## config.mk

```make
export PLATFORM = ihp-sg13g2
export DESIGN_NAME = uart_rx_word_assembler_flat
export DESIGN_NICKNAME = d
export VERILOG_FILES = /design/src/rtl/uart_pkg.sv /design/src/rtl/uart_rx_word_assembler_if.sv /design/src/rtl/uart_rx_bit.sv /design/src/rtl/uart_rx_word_assembler.sv /design/src/flat_wrapper.sv
export SDC_FILE = /design/constraint.sdc
export NUM_CORES = 1
export LEC_CHECK = 0
export ABC_AREA = 0
export ABC_CLOCK_PERIOD_IN_PS = 2000
export BUFFER_PORTS_ARGS = -buffer_cell sg13g2_buf_4
export CAP_MARGIN = 10
export CORE_MARGIN = 35
export CORE_UTILIZATION = 45
export CTS_CLUSTER_DIAMETER = 200
export CTS_CLUSTER_SIZE = 8
export DETAILED_ROUTE_END_ITERATION = 8
export PLACE_DENSITY = 0.71
export RECOVER_POWER = 25
export SYNTH_ARGS = -nofsm -noshare
export SYNTH_HDL_FRONTEND = slang
export SYNTH_SLANG_ARGS = --single-unit
```

## constraint.sdc

```tcl
create_clock -name clk -period 2 [get_ports clk]
set_clock_uncertainty 0.2 [all_clocks]
set_input_delay 0.2 -clock clk [delete_from_list [all_inputs] [get_ports clk]]
set_output_delay 0.2 -clock clk [all_outputs]
set_load 0.02 [all_outputs]
```

## src/rtl/uart_pkg.sv

```systemverilog
// Shared UART frame definitions: receiver FSM states, frame field sizes and the parity helper.
// The transmit-side framer imports this package as well.
package uart_pkg;

    localparam int unsigned FRAME_BITS      = 11;
    localparam int unsigned DATA_BITS       = 8;
    localparam int unsigned FRAMES_PER_WORD = 4;

    typedef enum logic [2:0] {
        StIdle,
        StStart,
        StData,
        StParity,
        StStop,
        StBreak
    } rx_state_e;

    // Even parity: bit equals XOR of data. Odd parity: its complement.
    function automatic logic parity_calc(input logic [DATA_BITS-1:0] data, input logic odd);
        return (^data) ^ odd;
    endfunction

endpackage

```

## src/rtl/uart_rx_word_assembler_if.sv

```systemverilog
// Result bus of the UART word assembler: valid/ready holding register plus error and event pulses.
interface uart_rx_word_assembler_if;
    import uart_pkg::*;

    logic                                 rx_valid;
    logic [DATA_BITS*FRAMES_PER_WORD-1:0] rx_word;
    logic [FRAMES_PER_WORD-1:0]           rx_parity_err;
    logic [FRAMES_PER_WORD-1:0]           rx_frame_err;
    logic                                 rx_overrun;
    logic                                 rx_timeout;
    logic                                 rx_ready;

    modport master (
        output rx_valid, rx_word, rx_parity_err, rx_frame_err, rx_overrun, rx_timeout,
        input  rx_ready
    );

    modport slave (
        input  rx_valid, rx_word, rx_parity_err, rx_frame_err, rx_overrun, rx_timeout,
        output rx_ready
    );

endinterface

```

## src/rtl/uart_rx_bit.sv

```systemverilog
// Serial line synchroniser, start detection and per-frame bit timing.
// Emits one byte_done strobe per frame, in the cycle the stop bit is sampled.
module uart_rx_bit
    import uart_pkg::*;
#(
    parameter int unsigned CLKS_PER_BIT = 16,
    parameter bit          PARITY_ODD   = 1'b0
) (
    input  logic                 clk,
    input  logic                 rst_n,
    input  logic                 rx_in,
    output logic [DATA_BITS-1:0] rx_byte,
    output logic                 parity_err,
    output logic                 frame_err,
    output logic                 byte_done,
    output logic                 line_idle,
    output logic                 line_high,
    output logic                 line_fall
);

    localparam int unsigned    CntW     = $clog2(CLKS_PER_BIT);
    localparam logic [CntW-1:0] HalfLoad = CntW'(CLKS_PER_BIT / 2 - 1);
    localparam logic [CntW-1:0] FullLoad = CntW'(CLKS_PER_BIT - 1);

    logic [1:0]           sync_q;
    logic                 prev_q;
    rx_state_e            state_q, state_d;
    logic [CntW-1:0]      cnt_q, cnt_d;
    logic [2:0]           bit_q, bit_d;
    logic [DATA_BITS-1:0] shift_q, shift_d;
    logic                 perr_q, perr_d;
    logic                 rx_s;
    logic                 tick;

    assign rx_s      = sync_q[1];
    assign tick      = (cnt_q == '0);
    assign line_fall = prev_q & ~rx_s;
    assign line_high = rx_s;
    assign line_idle = (state_q == StIdle);
    assign rx_byte   = shift_q;
    assign parity_err = perr_q;

    always_ff @(posedge clk or negedge rst_n) begin
        if (!rst_n) begin
            sync_q  <= 2'b11;
            prev_q  <= 1'b1;
            state_q <= StIdle;
            cnt_q   <= '0;
            bit_q   <= '0;
            shift_q <= '0;
            perr_q  <= 1'b0;
        end else begin
            sync_q  <= {sync_q[0], rx_in};
            prev_q  <= rx_s;
            state_q <= state_d;
            cnt_q   <= cnt_d;
            bit_q   <= bit_d;
            shift_q <= shift_d;
            perr_q  <= perr_d;
        end
    end

    always_comb begin
        state_d   = state_q;
        cnt_d     = cnt_q;
        bit_d     = bit_q;
        shift_d   = shift_q;
        perr_d    = perr_q;
        byte_done = 1'b0;
        frame_err = 1'b0;

        // Timed states count down to the next mid-bit sample point.
        if (state_q inside {StStart, StData, StParity, StStop} && !tick) begin
            cnt_d = cnt_q - 1'b1;
        end

        unique case (state_q)
            StIdle: begin
                if (line_fall) begin
                    state_d = StStart;
                    cnt_d   = HalfLoad;
                end
            end
            StStart: begin
                if (tick) begin
                    if (!rx_s) begin
                        state_d = StData;
                        cnt_d   = FullLoad;
                        bit_d   = '0;
                    end else begin
                        state_d = StIdle;
                    end
                end
            end
            StData: begin
                if (tick) begin
                    shift_d = {rx_s, shift_q[DATA_BITS-1:1]};
                    cnt_d   = FullLoad;
                    if (bit_q == 3'(DATA_BITS - 1)) begin
                        state_d = StParity;
                    end else begin
                        bit_d = bit_q + 1'b1;
                    end
                end
            end
            StParity: begin
                if (tick) begin
                    perr_d  = rx_s ^ parity_calc(shift_q, PARITY_ODD);
                    cnt_d   = FullLoad;
                    state_d = StStop;
                end
            end
            StStop: begin
                if (tick) begin
                    byte_done = 1'b1;
                    frame_err = ~rx_s;
                    state_d   = rx_s ? StIdle : StBreak;
                end
            end
            StBreak: begin
                if (rx_s) begin
                    state_d = StIdle;
                end
            end
            default: state_d = StIdle;
        endcase
    end

endmodule

```

## src/rtl/uart_rx_word_assembler.sv

```systemverilog
// Collects four UART frames into one 32-bit word with per-byte error flags, holds it in a
// valid/ready register and discards partial words after a long idle line.
module uart_rx_word_assembler
    import uart_pkg::*;
#(
    parameter int unsigned CLKS_PER_BIT      = 16,
    parameter bit          PARITY_ODD        = 1'b0,
    parameter int unsigned IDLE_TIMEOUT_BITS = 22
) (
    input  logic                       clk,
    input  logic                       rst_n,
    input  logic                       rx_in,
    uart_rx_word_assembler_if.master   rx_bus
);

    localparam int unsigned WordW         = DATA_BITS * FRAMES_PER_WORD;
    localparam int unsigned IdxW          = $clog2(FRAMES_PER_WORD);
    localparam int unsigned TimeoutCycles = IDLE_TIMEOUT_BITS * CLKS_PER_BIT;
    localparam int unsigned ToW           = $clog2(TimeoutCycles + 1);

    logic [DATA_BITS-1:0]       rx_byte;
    logic                       parity_err, frame_err, byte_done;
    logic                       line_idle, line_high, line_fall;

    logic [IdxW-1:0]            idx_q, idx_d;
    logic [WordW-1:0]           word_acc_q, word_acc_d;
    logic [FRAMES_PER_WORD-1:0] perr_acc_q, perr_acc_d;
    logic [FRAMES_PER_WORD-1:0] ferr_acc_q, ferr_acc_d;
    logic [ToW-1:0]             to_cnt_q, to_cnt_d;
    logic                       valid_q, valid_d;
    logic [WordW-1:0]           word_q, word_d;
    logic [FRAMES_PER_WORD-1:0] perr_q, perr_d;
    logic [FRAMES_PER_WORD-1:0] ferr_q, ferr_d;
    logic                       overrun_q, overrun_d;
    logic                       timeout_q, timeout_d;

    uart_rx_bit #(
        .CLKS_PER_BIT (CLKS_PER_BIT),
        .PARITY_ODD   (PARITY_ODD)
    ) u_bit (
        .clk        (clk),
        .rst_n      (rst_n),
        .rx_in      (rx_in),
        .rx_byte    (rx_byte),
        .parity_err (parity_err),
        .frame_err  (frame_err),
        .byte_done  (byte_done),
        .line_idle  (line_idle),
        .line_high  (line_high),
        .line_fall  (line_fall)
    );

    always_ff @(posedge clk or negedge rst_n) begin
        if (!rst_n) begin
            idx_q      <= '0;
            word_acc_q <= '0;
            perr_acc_q <= '0;
            ferr_acc_q <= '0;
            to_cnt_q   <= '0;
            valid_q    <= 1'b0;
            word_q     <= '0;
            perr_q     <= '0;
            ferr_q     <= '0;
            overrun_q  <= 1'b0;
            timeout_q  <= 1'b0;
        end else begin
            idx_q      <= idx_d;
            word_acc_q <= word_acc_d;
            perr_acc_q <= perr_acc_d;
            ferr_acc_q <= ferr_acc_d;
            to_cnt_q   <= to_cnt_d;
            valid_q    <= valid_d;
            word_q     <= word_d;
            perr_q     <= perr_d;
            ferr_q     <= ferr_d;
            overrun_q  <= overrun_d;
            timeout_q  <= timeout_d;
        end
    end

    always_comb begin
        idx_d      = idx_q;
        word_acc_d = word_acc_q;
        perr_acc_d = perr_acc_q;
        ferr_acc_d = ferr_acc_q;
        to_cnt_d   = to_cnt_q;
        valid_d    = valid_q;
        word_d     = word_q;
        perr_d     = perr_q;
        ferr_d     = ferr_q;
        overrun_d  = 1'b0;
        timeout_d  = 1'b0;

        if (valid_q && rx_bus.rx_ready) begin
            valid_d = 1'b0;
        end

        if (byte_done) begin
            word_acc_d[int'(idx_q)*DATA_BITS +: DATA_BITS] = rx_byte;
            perr_acc_d[idx_q] = parity_err;
            ferr_acc_d[idx_q] = frame_err;
            idx_d             = idx_q + 1'b1;
            to_cnt_d          = '0;
            if (idx_q == IdxW'(FRAMES_PER_WORD - 1)) begin
                // A held word that is not being taken this cycle wins; the new one is lost.
                if (!valid_q || rx_bus.rx_ready) begin
                    valid_d = 1'b1;
                    word_d  = word_acc_d;
                    perr_d  = perr_acc_d;
                    ferr_d  = ferr_acc_d;
                end else begin
                    overrun_d = 1'b1;
                end
                perr_acc_d = '0;
                ferr_acc_d = '0;
            end
        end else if (!line_idle || line_fall || idx_q == '0) begin
            to_cnt_d = '0;
        end else if (line_high) begin
            if (to_cnt_q == ToW'(TimeoutCycles - 1)) begin
                timeout_d  = 1'b1;
                idx_d      = '0;
                to_cnt_d   = '0;
                word_acc_d = '0;
                perr_acc_d = '0;
                ferr_acc_d = '0;
            end else begin
                to_cnt_d = to_cnt_q + 1'b1;
            end
        end
    end

    assign rx_bus.rx_valid      = valid_q;
    assign rx_bus.rx_word       = word_q;
    assign rx_bus.rx_parity_err = perr_q;
    assign rx_bus.rx_frame_err  = ferr_q;
    assign rx_bus.rx_overrun    = overrun_q;
    assign rx_bus.rx_timeout    = timeout_q;

endmodule

```

## src/flat_wrapper.sv

```systemverilog
// flat-port wrapper written by rule: the top's interface ports become plain ports
module uart_rx_word_assembler_flat import uart_pkg::*;
#(
    parameter int unsigned CLKS_PER_BIT      = 16,
    parameter bit          PARITY_ODD        = 1'b0,
    parameter int unsigned IDLE_TIMEOUT_BITS = 22
)
  (clk, rst_n, rx_in, rx_bus_rx_valid, rx_bus_rx_word, rx_bus_rx_parity_err, rx_bus_rx_frame_err, rx_bus_rx_overrun, rx_bus_rx_timeout, rx_bus_rx_ready);
  uart_rx_word_assembler_if rx_bus_i ();
  input  logic clk;
  input  logic rst_n;
  input  logic rx_in;
  output wire logic [$bits(rx_bus_i.rx_valid)-1:0] rx_bus_rx_valid;
  output wire logic [$bits(rx_bus_i.rx_word)-1:0] rx_bus_rx_word;
  output wire logic [$bits(rx_bus_i.rx_parity_err)-1:0] rx_bus_rx_parity_err;
  output wire logic [$bits(rx_bus_i.rx_frame_err)-1:0] rx_bus_rx_frame_err;
  output wire logic [$bits(rx_bus_i.rx_overrun)-1:0] rx_bus_rx_overrun;
  output wire logic [$bits(rx_bus_i.rx_timeout)-1:0] rx_bus_rx_timeout;
  input wire logic [$bits(rx_bus_i.rx_ready)-1:0] rx_bus_rx_ready;
  assign rx_bus_rx_valid = rx_bus_i.rx_valid;
  assign rx_bus_rx_word = rx_bus_i.rx_word;
  assign rx_bus_rx_parity_err = rx_bus_i.rx_parity_err;
  assign rx_bus_rx_frame_err = rx_bus_i.rx_frame_err;
  assign rx_bus_rx_overrun = rx_bus_i.rx_overrun;
  assign rx_bus_rx_timeout = rx_bus_i.rx_timeout;
  assign rx_bus_i.rx_ready = rx_bus_rx_ready;
  uart_rx_word_assembler #(.CLKS_PER_BIT(CLKS_PER_BIT), .PARITY_ODD(PARITY_ODD), .IDLE_TIMEOUT_BITS(IDLE_TIMEOUT_BITS)) u_core (.clk(clk), .rst_n(rst_n), .rx_in(rx_in), .rx_bus(rx_bus_i));
endmodule
```

==> results by stage, run 1 <==
Run status:
- The flow ran to the end, but the final reports show violations.
- The final reports fail on fanout limit.

Synthesis:
- In this run, distinct cell masters in the synthesized netlist total 30.
- The synthesized instance count is 467.
- The most used flip-flop cell after synthesis is sg13g2_dfrbpq_1.
- Yosys instantiated no cell more often than sg13g2_dfrbpq_1.
- The per-instance average area after synthesis is slightly below 20 um2.
- The fraction of post-synthesis cell area in the top cell type by area is 57.1%.
- The flip-flop and latch count after synthesis is ~110.
- After synthesis the cells add up to about 9100 um2.
- The post-synthesis sequential area ratio is between 50 and 60%.
- Yosys attributes the largest share of cell area to sg13g2_dfrbpq_1 (57%), sg13g2_mux2_1 (13%), sg13g2_o21ai_1 (4.9%).
- The number of nets produced by synthesis is 471.
- The largest area contributor in the synthesized netlist is sg13g2_dfrbpq_1.
- By count the netlist is led by sg13g2_dfrbpq_1 (106), sg13g2_mux2_1 (64), sg13g2_nand2_1 (56).
- For this run, the number of Yosys warnings is 1.

CTS:
- TritonCTS built the clock tree.
- The clock net sink count is 106.
- The total clock buffers created by CTS is 17.
- No sink is reached through more buffers than the 2 on the longest clock path.
- The post-cts resize count is 0.
- The clock tree root driver cell is sg13g2_buf_8.
- Buffers inserted to repair hold after CTS numbered 3.
- The clock transition at the registers of the reported paths is 0.03 ns.
- The number of setup buffers added after CTS is 0.
- The number of levels the H-tree was split into is 4.
- Clock latency on the worst-skew pair, taken at its later pin, is between 0.2 and 0.3 ns.

GRT:
- The maximum number of pins on one net before global-route repair is 17.
- The via count of the first global-routing pass is between 3k and 4k.
- The total overflow reported by the global router is 0.
- The number of antenna violations at the first check in global routing is 0.
- The first global-routing pass estimated 24.3 mm of wire.
- The overall routing resource usage is 4.70%.

Final layout:
- Compared with the post-synthesis result, the final layout area differs by 16.4%.
- The post-route standard cell area excluding fillers is ~11000 um2.
- At the end of the flow, the number of nets in the layout was around 560.
- In the final layout, the share of cells above drive strength 1 is 12.2%.
- Cells fill between 50% and 60% of the core in the end.
- After the flow finishes, the layout carries non-filler instances totaling around 560.
- The repair_antennas step left the layout with diodes totalling 0.

Worst hold path:
- The path type of the worst min-delay path is flop to flop.

STA:
- The worst-case headroom to the max-slew limit is a little over 80%.
- The number of pins exceeding their max-slew limit in the final report is 0.
- The worst-case hold slack is approximately 0.1 ns.
- The final-report hold violation count is 0.
- The highest attainable clock frequency is roughly 570 MHz.
- The worst path needs ~1.7 ns of the cycle, external delays included.
- Setup repair after global routing left no endpoint under its margin.
- The max-fanout violation count is 1.
- At the pin with the least slew margin, the transition time is approximately 0.45 ns.
- Setup violations remaining at the end of the flow were counted as 0.
- The final critical-path share of the clock period is around 87%.
- After routing, the total negative slack on setup checks comes to 0 ns.

Power and ir drop:
- The net switching component of the power is 0.883 mW.
- Net switching is 16.9% of the power.
- In this run, the combinational gates consume roughly 7.2% of the power.
- The internal portion of the total power is about 4.3 mW.
- In this run the power density over the cells is between 400 and 500 nW/um2.
- In this run the static leakage power is 615 nW.
- The share of power burned in registers is about three fifths.
- The worst-case IR drop observed on VDD is roughly 12000 uV.
- The clock network fraction of total power is between 30% and 40%.

Placed design:
- The HPWL after detailed placement is approximately 12 mm.
- The count of buffers from port buffering is 46.
- The placed cell area is 9750 um2.
- Counting tap cells, the placed design contains a total of roughly 530 instances.
- The last weighted congestion value of the routability-driven placer is approximately 0.48.

Setup path:
- The required time of the critical path is between 1.5 and 2 ns.
- At the worst endpoint, the arrival time is around 1.7 ns.
- STA classifies the critical path startpoint as a flop.
- In this run the worst path has a maximum fanout of 8.
- The worst setup path is of the flop to flop kind.
- STA classifies the critical path endpoint as a flop.

Run:
- Max-cap violations in this run came to 0.

Drt:
- The sum of routed wire segments on Metal2 is between 8 and 9 mm.
- The first detailed-routing pass ran for 4 iterations.
- The routed design uses ~56 um of Metal4 wire.
- The detail route stage leaves a number of antenna-violating nets equal to 0.
- The average vias per placed instance is roughly 6.
- The total wirelength of the detailed-routed design is ~16 mm.
- The vias after detailed routing is 3370.
- Dividing the detail-routed wire length by the instance count gives 28.2 um.
- The number of design rule violations left after detail routing is 0.
- The number of DRC markers after the initial detailed-route iteration is roughly 120.
- The Metal3 wire length is about 6.7 mm.

Floorplanning:
- The area enclosed by the die boundary is 45000 um2.
- The area of the core is between 15000 and 20000 um2.
- The initialized floorplan defines 36 standard-cell rows.
- The floorplan die height is ~210 um.
- The width of the die is ~210 um.
- The well-tap cell count is 0.
- Once the floorplan was initialized, standard cells occupied roughly 47% of the core.
- In this run the count of I/O pins placed on the die edge is between 40 and 50.
## final timing paths
kind	from	slack (ns)	end	cells after the start
max reg2reg	u_core.u_bit.cnt_q[0]	0.25	u_core.word_acc_q[13]	7
min in group asynchronous	rst_n	0.22	u_core.perr_acc_q[2]	2
max	u_core.u_bit.cnt_q[0]	0.25	u_core.word_acc_q[13]	7
min	u_core.to_cnt_q[8]	0.10	u_core.to_cnt_q[8]	2
max in group asynchronous	rst_n	1.04	u_core.word_acc_q[4]	3
min reg2reg	u_core.to_cnt_q[8]	0.10	u_core.to_cnt_q[8]	2
## per-layer routing
layer	part of all wire (%)	vias up	global-route usage (%)
Metal1	-	1822	-
Metal2	57	1529	11.9
Metal3	43	19	7.32
Metal4	0.36	0	0
Metal5	0	-	0
## logic make-up after synthesis
logic type / synth area share, %
muxes: 12.8
xor gates and xnor gates: 2.24
DFF: 57.1
buffers and inverters: 6.57
and+or+nand+nor: 13.0
AOI/OAI and AO/OA: 8.28
## layout make-up
cell class	instances	area, um2
Inverter	27	147
Sequential cell	106	5190
Timing Repair Buffer	109	1160
Clock inverter	6	32.7
Clock buffer	17	749
Fill cell	1042	8760
Multi-Input combinational cell	293	3300
## per-stage QoR
stage                     power [mW]  setup slack [ns]
after global routing            5.37             0.162
final                           5.23             0.252
after global placement          3.42             0.344
after CTS                       5.26             0.281
after detailed placement        3.44             0.285
after floorplan                 3.33             0.466
## power by group through the flow
stage	Clock (mW)	Combinational (mW)	Sequential (mW)
3_3_place_gp	0	0.351	3.07
2_1_floorplan	0	0.281	3.05
6_report	1.80	0.377	3.05
4_1_cts	1.83	0.374	3.05
5_1_grt	1.91	0.412	3.06
3_5_place_dp	0	0.367	3.08
## state kept, by name, summed over array words and instances, names as in the netlist, 4 cells and up
register	flops
u_core.u_bit.rx_byte	8
u_core.to_cnt_q	9
u_core.rx_bus.rx_parity_err	4
u_core.rx_bus.rx_frame_err	4
u_core.word_acc_q	24
u_core.u_bit.cnt_q	4
u_core.rx_bus.rx_word	32
## cell usage in the layout (no fill, tap or decap)
master,synthesis,final
sg13g2_dfrbpq_1,106,106
sg13g2_mux2_1,64,64
sg13g2_buf_1,24,58
sg13g2_nand2_1,56,56
sg13g2_o21ai_1,49,49
sg13g2_buf_4,1,45
sg13g2_inv_1,27,33
sg13g2_nor2_1,22,22
sg13g2_buf_16,0,16
sg13g2_and2_1,15,15
sg13g2_a21oi_1,11,11
sg13g2_a21o_1,11,11
sg13g2_xnor2_1,10,10
sg13g2_nand2b_1,8,8
sg13g2_nand3_1,8,8
sg13g2_nor2b_1,6,6
sg13g2_nor3_1,5,5
sg13g2_a22oi_1,5,5
sg13g2_nand3b_1,4,4
sg13g2_xor2_1,4,4
sg13g2_nand4_1,3,3
sg13g2_dlygate4sd3_1,0,3
sg13g2_or3_1,2,2
sg13g2_nor3_2,2,2
sg13g2_or2_1,2,2
sg13g2_and4_1,2,2
sg13g2_buf_2,8,2
sg13g2_nor4_2,1,1
sg13g2_nor2b_2,1,1
sg13g2_and3_1,1,1
sg13g2_a221oi_1,1,1
sg13g2_buf_8,8,1
sg13g2_dlygate4sd2_1,0,1
## critical path: stages, from the launching register on
cell and delay [ns]:
sg13g2_dfrbpq_1 0.22, sg13g2_nor4_2 0.27, sg13g2_and3_1 0.19, sg13g2_buf_1 0.17
sg13g2_and2_1 0.16, sg13g2_buf_1 0.19, sg13g2_and2_1 0.14, sg13g2_a21o_1 0.08
(Power assumes the default switching activity.)
==> run 2: changes to the inputs <==
Settings changed: SYNTH_HIERARCHICAL set to 1.
==> results by stage, run 2 <==
Placed design:
- The count of buffers from port buffering is 46 (unchanged).
- The HPWL after detailed placement is 12.5 mm (was 11.9 mm).
- The last weighted congestion value of the routability-driven placer is 0.492 (was 0.483).

Worst hold path:
- The instance count along the most critical hold path was 2 (unchanged).
- The path type of the worst min-delay path is flop to flop (unchanged).
- The launch point of the worst hold path is u_core/word_acc_q[11] (was u_core.to_cnt_q[8]).
- The worst hold path endpoint is u_core/word_acc_q[11] (was u_core.to_cnt_q[8]).

Synthesis:
- Synth area leaders: sg13g2_dfrbpq_1 (57%), sg13g2_mux2_1 (15%), sg13g2_nand2_1 (6.5%) (was sg13g2_dfrbpq_1 (57%), sg13g2_mux2_1 (13%), sg13g2_o21ai_1 (4.9%)).
- The largest area contributor in the synthesized netlist is sg13g2_dfrbpq_1 (unchanged).
- The post-synthesis sequential area ratio is 57.3% (was 57.1%).
- The number of unique standard cell types used by synthesis was 29 (was 30).
- The number of nets produced by synthesis came to 499 (was 471).
- The most instantiated library cell after synthesis was sg13g2_dfrbpq_1 (unchanged).
- The per-instance average area after synthesis is 19.7 um2 (was 19.5 um2).
- The flip-flop and latch count after synthesis came to 114 (was 106).
- The summed instance area of the synthesized netlist came to 9750 um2 (was 9090 um2).
- The total number of yosys warnings was 5 (was 1).
- Top post-synthesis cells by count: sg13g2_dfrbpq_1 (114), sg13g2_nand2_1 (87), sg13g2_mux2_1 (81) (was sg13g2_dfrbpq_1 (106), sg13g2_mux2_1 (64), sg13g2_nand2_1 (56)).
- The synthesized instance count is 495 (was 467).
- The most used flip-flop cell after synthesis was sg13g2_dfrbpq_1 (unchanged).
- The fraction of post-synthesis cell area in the top cell type by area was 57.3% (was 57.1%).

Setup path:
- The critical path's top delay family is simple AND/OR/NAND/NOR gates (unchanged).
- The delay of the slowest critical-path stage is 0.20 ns (was 0.27 ns).
- Series of cell instances along the critical path: nor3_2, nor2b_2, and3_1, nand3_1, nor2b_1, buf_1, buf_1, mux2_1 (was nor4_2, and3_1, buf_1, and2_1, buf_1, and2_1, a21o_1).
- The arrival time reported for the critical path endpoint came to 1.85 ns (was 1.72 ns).
- The capture point of the worst reg-to-reg path is u_core/rx_bus.rx_parity_err[0] (was u_core.word_acc_q[13]).
- The combined buffer and inverter count along the critical path is 2 (unchanged).
- The kind of critical path is flop to flop (unchanged).
- The worst-case reg-to-reg path depth is 8 (was 7).
- The kind of start point of the critical path is a flop (unchanged).
- The top fanout value on the critical path is 8 (unchanged).
- The register-to-register path setup slack is 0.19 ns (was 0.25 ns).
- The cell at the slowest stage of the critical path is sg13g2_dfrbpq_1 (was sg13g2_nor4_2).
- The most numerous cell type found on the critical path is sg13g2_buf_1.
- The required time of the critical path came to 2.04 ns (was 1.97 ns).
- The category of the worst setup path capture point was a flop (unchanged).
- The beginning of the worst register-to-register path is u_core/u_bit/cnt_q[1] (was u_core.u_bit.cnt_q[0]).

STA:
- The worst-case headroom to the max-slew limit is 83.0% (was 82.0%).
- The minimum clock period after layout came to 1.81 ns (was 1.75 ns).
- Setup repair after global routing missed its margin: false (unchanged).
- The worst-margin pin slew is 0.426 ns (was 0.450 ns).
- The highest attainable clock frequency is 553 MHz (was 572 MHz).
- The number of pins exceeding their max-slew limit in the final report is 0 (unchanged).
- The final-report hold violation count was 0 (unchanged).
- The final-report setup violation count came to 0 (unchanged).
- The total negative setup slack is 0 ns (unchanged).
- The final critical-path share of the clock period was 90.3% (was 87.4%).
- The max-fanout violation count is 1 (unchanged).

GRT:
- The overall routing resource usage was 5.07% (was 4.70%).
- The global-route wire length before repair is 28.1 mm (was 24.3 mm).
- The maximum number of pins on one net before global-route repair is 17 (unchanged).
- The total overflow reported by the global router is 0 (unchanged).
- The via count of the first global-routing pass is 4146 (was 3530).
- The number of antenna violations at the first check in global routing was 0 (unchanged).

Final layout:
- The diode insertion count for antenna repair was 0 (unchanged).
- The area growth from synthesis to layout is 25.6% (was 16.4%).
- Leading cell types in the layout, fill and taps excluded: sg13g2_dfrbpq_1 (114), sg13g2_nand2_1 (87), sg13g2_mux2_1 (81) (was sg13g2_dfrbpq_1 (106), sg13g2_mux2_1 (64), sg13g2_buf_1 (58)).
- The share of layout cells above drive strength 1 is 16.4% (was 12.2%).
- The number of nets at the end of the flow is 637 (was 558).
- The most common cell after layout, fill and taps aside is sg13g2_dfrbpq_1 (unchanged).

Drt:
- The wire length on Metal4 is 260 um (was 56 um).
- The number of routed nets with antenna violations is 0 (unchanged).
- The Metal3 wire length is 7.40 mm (was 6.73 mm).
- The average vias per placed instance is 6.05 (was 6.04).
- The top routing layer in use is Metal4 (unchanged).
- The number of iterations in the first detailed-routing pass is 4 (unchanged).
- The vias after detailed routing is 3905 (was 3370).
- The per-cell routed wire length is 27.3 um (was 28.2 um).
- The number of DRC markers after the initial detailed-route iteration is 171 (was 117).
- The number of design rule violations left after detail routing was 0 (unchanged).
- The sum of routed wire segments on Metal2 came to 9.92 mm (was 8.96 mm).
- The total wirelength of the detailed-routed design came to 17.6 mm (was 15.7 mm).

Floorplanning:
- The row count came to 38 (was 36).
- The boundary pin count is 47 (unchanged).
- The well-tap cell count is 0 (unchanged).
- The starting utilization of the core area is 46.2% (was 47.0%).
- The area of the core is 21100 um2 (was 19300 um2).
- The width of the die is 217 um (was 212 um).
- The area enclosed by the die boundary was 47200 um2 (was 45000 um2).
- The floorplan die height is 217 um (was 212 um).

CTS:
- The post-CTS setup buffer count is 0 (unchanged).
- The maximum buffer depth of the clock tree was 3 (was 2).
- The total clock buffers created by CTS is 49 (was 17).
- The clock transition at the registers of the reported paths is 0.02 ns (was 0.03 ns).
- The clock net sink count is 114 (was 106).
- The post-cts resize count came to 0 (unchanged).
- The CTS tree was done (unchanged).
- The number of levels the H-tree was split into was 5 (was 4).
- The clock tree root driver cell was sg13g2_buf_8 (unchanged).
- The clock network latency to the later pin of the worst-skew pair came to 0.37 ns (was 0.29 ns).
- The hold buffer count at CTS is 3 (unchanged).

Power and ir drop:
- The cell area power density came to 578 nW/um2 (was 495 nW/um2).
- The peak supply drop is 8660 uV (was 11900 uV).
- The total power of the final layout is 7.08 mW (was 5.23 mW).
- The leakage power of the design was 655 nW (was 615 nW).

Run status:
- Outcome: finished with violations (unchanged).
- Violations in the final reports: fanout limit (unchanged).

Run:
- The number of maximum-capacitance constraint violations came to 0 (unchanged).
[run 2: cell types whose count changed after synthesis, sizes merged, moves of 11 or more]
cell / change
buf: -14
mux2: +17
inv: -18
a21oi: +11
a21o: -11
nand2: +31
[run 2: per-layer routing]
layer | track usage, % | vias to the layer above
Metal1 | - | 2078
Metal2 | 12.9 | 1777
Metal3 | 7.89 | 50
Metal4 | 0 | 0
Metal5 | 0 | -
[run 2: cell type report]
cell class | instances | area [um2]
clock buffers | 49 | 1500
fillers | 1036 | 8850
clock inverters | 14 | 76.2
inverters | 9 | 49.0
flip-flops and latches | 114 | 5580
multi-input cells | 345 | 3820
repair buffers | 114 | 1210
[run 2: how the worst max path moves through the flow]
stage | from | endpoint | slack (ns) | cells past startpoint
final | u_core/u_bit/cnt_q[1] | u_core/rx_bus.rx_parity_err[0] | 0.19 | 8
after global placement | u_core/u_bit/cnt_q[1] | u_core/rx_bus.rx_frame_err[3] | 0.26 | 8
after CTS | u_core/u_bit/cnt_q[1] | u_core/rx_bus.rx_parity_err[0] | 0.18 | 8
after detailed placement | u_core/u_bit/cnt_q[1] | u_core/rx_bus.rx_parity_err[3] | 0.20 | 8
after floorplan | u_core/u_bit/cnt_q[1] | u_core/rx_bus.rx_frame_err[0] | 0.28 | 9
after global routing | u_core/u_bit/cnt_q[1] | u_core/rx_bus.rx_parity_err[0] | 0.11 | 8
[run 2: through the flow]
| stage | setup slack, ns | hold WS (ns) | cell area, um2 | util [%] | instances |
|---|---|---|---|---|---|
| final | 0.193 | 0.0994 | 12200 | 58.0 | 645 |
| after global routing | 0.105 | 0.117 | 12200 | 58.0 | 645 |
| after floorplan | 0.280 | -0.0164 | 9750 | - | 495 |
| after global placement | 0.264 | -0.0141 | 10600 | 50.4 | 579 |
| after detailed placement | 0.196 | -0.0120 | 10600 | 50.4 | 579 |
| after CTS | 0.183 | 0.0202 | 12300 | 58.1 | 645 |
[run 2: kinds of logic after synthesis]
logic type / share of synthesized area, %
AO/OA/AOI/OAI: 7.46
flip-flops: 57.3
buffers and inverters: 3.46
AND/OR/NAND/NOR: 14.3
XOR/XNOR: 2.38
multiplexers: 15.1
[run 2: where the power goes]
part,internal (mW),switching [mW]
registers,3.22,0.0868
clock network,2.39,0.909
logic,0.229,0.241
total,5.84,1.24
[run 2: worst reg2reg max path, stage by stage (launching register included)]
cell             delay [ns]
sg13g2_dfrbpq_1        0.20
sg13g2_nor3_2          0.17
sg13g2_nor2b_2         0.15
sg13g2_and3_1          0.17
sg13g2_nand3_1         0.14
sg13g2_nor2b_1         0.14
sg13g2_buf_1           0.13
sg13g2_buf_1           0.18
sg13g2_mux2_1          0.20
==> run 3: changes to the inputs <==
Settings changed: ABC_AREA 0 to 1, BUFFER_PORTS_ARGS -buffer_cell sg13g2_buf_4 to -buffer_cell sg13g2_buf_2, REMOVE_ABC_BUFFERS set to 1.
==> results by stage, run 3 <==
Floorplanning:
- The area enclosed by the die boundary is 47000 um2 (was 47200 um2).
- The area of the core is 21000 um2 (was 21100 um2).
- The starting utilization of the core area was 46.1% (was 46.2%).
- The floorplan die height came to 217 um (about the same).
- The row count is 38 (unchanged).
- The boundary pin count is 47 (unchanged).
- The width of the die was 217 um (about the same).
- The well-tap cell count is 0 (unchanged).

Power and ir drop:
- The net switching component of the power is 1.32 mW (was 1.24 mW).
- The cell area power density is 605 nW/um2 (was 578 nW/um2).
- The peak supply drop is 5060 uV (was 8660 uV).
- The total internal power was 5.88 mW (was 5.84 mW).
- The leakage power of the design was 659 nW (was 655 nW).
- The share of power burned in registers was 47.2% (was 46.8%).
- The clock network fraction of total power came to 45.9% (was 46.6%).
- The part of the power in combinational logic came to 6.9% (was 6.6%).
- The switching fraction of total power was 18.4% (was 17.5%).

Synthesis:
- The largest area contributor in the synthesized netlist is sg13g2_dfrbpq_1 (unchanged).
- The total number of yosys warnings is 5 (unchanged).
- The number of unique standard cell types used by synthesis is 28 (was 29).
- The synthesized instance count is 547 (was 495).
- The summed instance area of the synthesized netlist is 9690 um2 (was 9750 um2).
- Synth area leaders: sg13g2_dfrbpq_1 (59%), sg13g2_mux2_1 (8.0%), sg13g2_o21ai_1 (7.4%) (was sg13g2_dfrbpq_1 (57%), sg13g2_mux2_1 (15%), sg13g2_nand2_1 (6.5%)).
- The most instantiated library cell after synthesis is sg13g2_dfrbpq_1 (unchanged).
- The flip-flop and latch count after synthesis is 116 (was 114).
- The post-synthesis sequential area ratio is 58.6% (was 57.3%).
- The fraction of post-synthesis cell area in the top cell type by area is 58.6% (was 57.3%).
- The per-instance average area after synthesis came to 17.7 um2 (was 19.7 um2).
- Top post-synthesis cells by count: sg13g2_dfrbpq_1 (116), sg13g2_nand2_1 (97), sg13g2_o21ai_1 (79) (was sg13g2_dfrbpq_1 (114), sg13g2_nand2_1 (87), sg13g2_mux2_1 (81)).
- The most used flip-flop cell after synthesis is sg13g2_dfrbpq_1 (unchanged).

STA:
- The worst-case hold slack is 0.0742 ns (was 0.0994 ns).
- The max-fanout violation count came to 1 (unchanged).
- The minimum clock period after layout is 1.77 ns (was 1.81 ns).
- The number of pins exceeding their max-slew limit in the final report was 0 (unchanged).
- The total negative setup slack is 0 ns (unchanged).
- The worst-margin pin slew was 0.458 ns (was 0.426 ns).
- Setup repair after global routing missed its margin: false (unchanged).
- The final-report setup violation count is 0 (unchanged).
- The highest attainable clock frequency is 565 MHz (was 553 MHz).
- The worst-case headroom to the max-slew limit was 81.7% (was 83.0%).
- The final-report hold violation count was 0 (unchanged).
- The final critical-path share of the clock period was 88.6% (was 90.3%).

GRT:
- The maximum number of pins on one net before global-route repair was 17 (unchanged).
- The number of antenna violations at the first check in global routing is 0 (unchanged).
- The total overflow reported by the global router is 0 (unchanged).
- The via count of the first global-routing pass is 4238 (was 4146).
- The global-route wire length before repair was 27.5 mm (was 28.1 mm).
- The overall routing resource usage is 4.99% (was 5.07%).

Setup path:
- The beginning of the worst register-to-register path is u_core/u_bit/state_q[0] (was u_core/u_bit/cnt_q[1]).
- The worst-case reg-to-reg path depth is 8 (unchanged).
- The kind of critical path is flop to flop (unchanged).
- The arrival time reported for the critical path endpoint is 1.80 ns (was 1.85 ns).
- The register-to-register path setup slack is 0.23 ns (was 0.19 ns).
- The origin of the worst setup path is u_core/u_bit/state_q[0] (was u_core/u_bit/cnt_q[1]).
- The timing endpoint of the critical path is u_core/idx_q[1] (was u_core/rx_bus.rx_parity_err[0]).
- The cell at the slowest stage of the critical path is sg13g2_nor2_1 (was sg13g2_dfrbpq_1).
- The kind of start point of the critical path is a flop (unchanged).
- The top fanout value on the critical path came to 8 (unchanged).
- Series of cell instances along the critical path: nor2_1, nand2_1, nor2_1, buf_1, inv_1, nor2_1, inv_1, a22oi_1 (was nor3_2, nor2b_2, and3_1, nand3_1, nor2b_1, buf_1, buf_1, mux2_1).
- The category of the worst setup path capture point is a flop (unchanged).
- The required time of the critical path is 2.03 ns (was 2.04 ns).
- The most prevalent standard cell on the critical path was sg13g2_nor2_1 (was sg13g2_buf_1).
- The delay of the slowest critical-path stage is 0.28 ns (was 0.20 ns).
- The capture point of the worst reg-to-reg path is u_core/idx_q[1] (was u_core/rx_bus.rx_parity_err[0]).

Final layout:
- The combined area of the multi-input logic cells came to 3330 um2 (was 3820 um2).
- The share of layout cells above drive strength 1 is 15.2% (was 16.4%).
- The sequential cell area is 5680 um2 (was 5580 um2).
- The number of nets at the end of the flow is 690 (was 637).
- The number of fillers in the final layout is 1084 (was 1036).
- Leading cell types in the layout, fill and taps excluded: sg13g2_dfrbpq_1 (116), sg13g2_nand2_1 (97), sg13g2_inv_1 (82) (was sg13g2_dfrbpq_1 (114), sg13g2_nand2_1 (87), sg13g2_mux2_1 (81)).
- The area growth from synthesis to layout is 22.9% (was 25.6%).
- The most common cell after layout, fill and taps aside is sg13g2_dfrbpq_1 (unchanged).
- The diode insertion count for antenna repair came to 0 (unchanged).

Run status:
- Outcome: finished with violations (unchanged).
- Violations in the final reports: fanout limit (unchanged).

Drt:
- The wire length on Metal4 is 441 um (was 260 um).
- The number of iterations in the first detailed-routing pass was 5 (was 4).
- The total wirelength of the detailed-routed design came to 17.5 mm (was 17.6 mm).
- The vias after detailed routing is 4191 (was 3905).
- The number of routed nets with antenna violations was 0 (unchanged).
- The number of design rule violations left after detail routing is 0 (unchanged).
- The sum of routed wire segments on Metal2 is 9.28 mm (was 9.92 mm).
- The average vias per placed instance is 6.02 (was 6.05).
- The number of DRC markers after the initial detailed-route iteration is 198 (was 171).
- The per-cell routed wire length is 25.1 um (was 27.3 um).
- The Metal3 wire length is 7.77 mm (was 7.40 mm).

CTS:
- The number of levels the H-tree was split into was 5 (unchanged).
- The CTS tree is done (unchanged).
- The clock tree root driver cell is sg13g2_buf_8 (unchanged).
- The clock net sink count is 116 (was 114).
- The clock transition at the registers of the reported paths is 0.02 ns (about the same).
- The post-cts resize count was 0 (unchanged).
- The total clock buffers created by CTS is 49 (unchanged).
- The clock network latency to the later pin of the worst-skew pair came to 0.37 ns (about the same).
- The maximum buffer depth of the clock tree is 3 (unchanged).

Run:
- The number of maximum-capacitance constraint violations is 0 (unchanged).

Placed design:
- The last weighted congestion value of the routability-driven placer came to 0.499 (was 0.492).
- The HPWL after detailed placement is 12.7 mm (was 12.5 mm).
- The count of buffers from port buffering is 46 (unchanged).

Worst hold path:
- The path type of the worst min-delay path is flop to flop (unchanged).
## run 3: cell types whose count changed in the layout (fill, tap and decap cells not counted), moves of 3 or more
| cell | before | now |
|---|---|---|
| sg13g2_inv_1 | 23 | 82 |
| sg13g2_buf_4 | 44 | 0 |
| sg13g2_buf_2 | 5 | 45 |
| sg13g2_mux2_1 | 81 | 43 |
| sg13g2_o21ai_1 | 51 | 79 |
| sg13g2_nor2_1 | 19 | 33 |
| sg13g2_nand2_1 | 87 | 97 |
| sg13g2_nand2b_1 | 15 | 5 |
| sg13g2_nor2b_1 | 14 | 7 |
| sg13g2_nand2_2 | 0 | 5 |
| sg13g2_xor2_1 | 8 | 4 |
| sg13g2_a21oi_1 | 22 | 25 |
| sg13g2_a22oi_1 | 6 | 3 |
| sg13g2_and2_1 | 6 | 3 |
## run 3: area by class of cell
class                           instances  share of cell area, %
Sequential cell                       116                   47.7
Timing Repair Buffer                  110                   7.96
Clock buffer                           49                   12.6
Inverter                               71                   3.26
Clock inverter                         12                  0.548
Multi-Input combinational cell        338                   27.9
## run 3: critical path, delay by kind of cell (launching register included)
family | cells | cell delay (ns)
compound gates | 1 | 0.10
simple gates | 4 | 0.68
buf+inv | 3 | 0.44
flops | 1 | 0.21
## run 3: worst min-delay path by stage
stage                                         to  slack (ns)  cells past startpoint                    from
final                       u_core/ferr_acc_q[3]        0.07                      2    u_core/ferr_acc_q[3]
after detailed placement  u_core/u_bit/sync_q[1]       -0.01                      0  u_core/u_bit/sync_q[0]
after global routing      u_core/u_bit/sync_q[0]        0.08                      3                   rx_in
after floorplan           u_core/u_bit/sync_q[1]       -0.02                      0  u_core/u_bit/sync_q[0]
after global placement    u_core/u_bit/sync_q[1]       -0.01                      0  u_core/u_bit/sync_q[0]
after CTS                   u_core/ferr_acc_q[3]        0.08                      2    u_core/ferr_acc_q[3]
## run 3: cell families after synthesis
| family | after synthesis | synth area share [%] |
|---|---|---|
| multiplexers | 43 | 8.05 |
| XOR/XNOR | 11 | 1.65 |
| AO/OA/AOI/OAI | 109 | 10.4 |
| flip-flops | 116 | 58.6 |
| buffers and inverters | 93 | 7.06 |
| AND/OR/NAND/NOR | 175 | 14.2 |
## run 3: power by group through the flow
stage	registers, mW	logic [mW]	clock network (mW)
global placement	3.42	0.468	0
floorplan	3.40	0.332	0
global route	3.41	0.548	3.46
finish	3.40	0.495	3.31
detailed placement	3.43	0.481	0
CTS	3.40	0.491	3.33
## run 3: stage by stage
step                setup slack [ns]  cells  util (%)  instance area (um2)  total power [mW]
global placement               0.355    631      48.9                10300              3.89
detailed placement             0.243    631      48.9                10300              3.91
floorplan                     -0.695    525         -                 9400              3.73
CTS                            0.252    696      56.7                11900              7.22
global route                  0.0772    696      56.7                11900              7.42
finish                         0.229    696      56.7                11900              7.21
## run 3: per-layer routing
metal / track usage (%) / vias to the layer above / share of wire, %
Metal3: 8.23 / 100 / 44
Metal2: 12.1 / 1925 / 53
Metal1: - / 2166 / -
Metal5: 0 / - / 0
Metal4: 0 / 0 / 2.5
## run 3: what timing repair did
action / 4_1_cts / 5_1_grt
setup buffers: 0 / 0
hold endpoints to repair: 7 / 0
hold buffers: 4 / 0
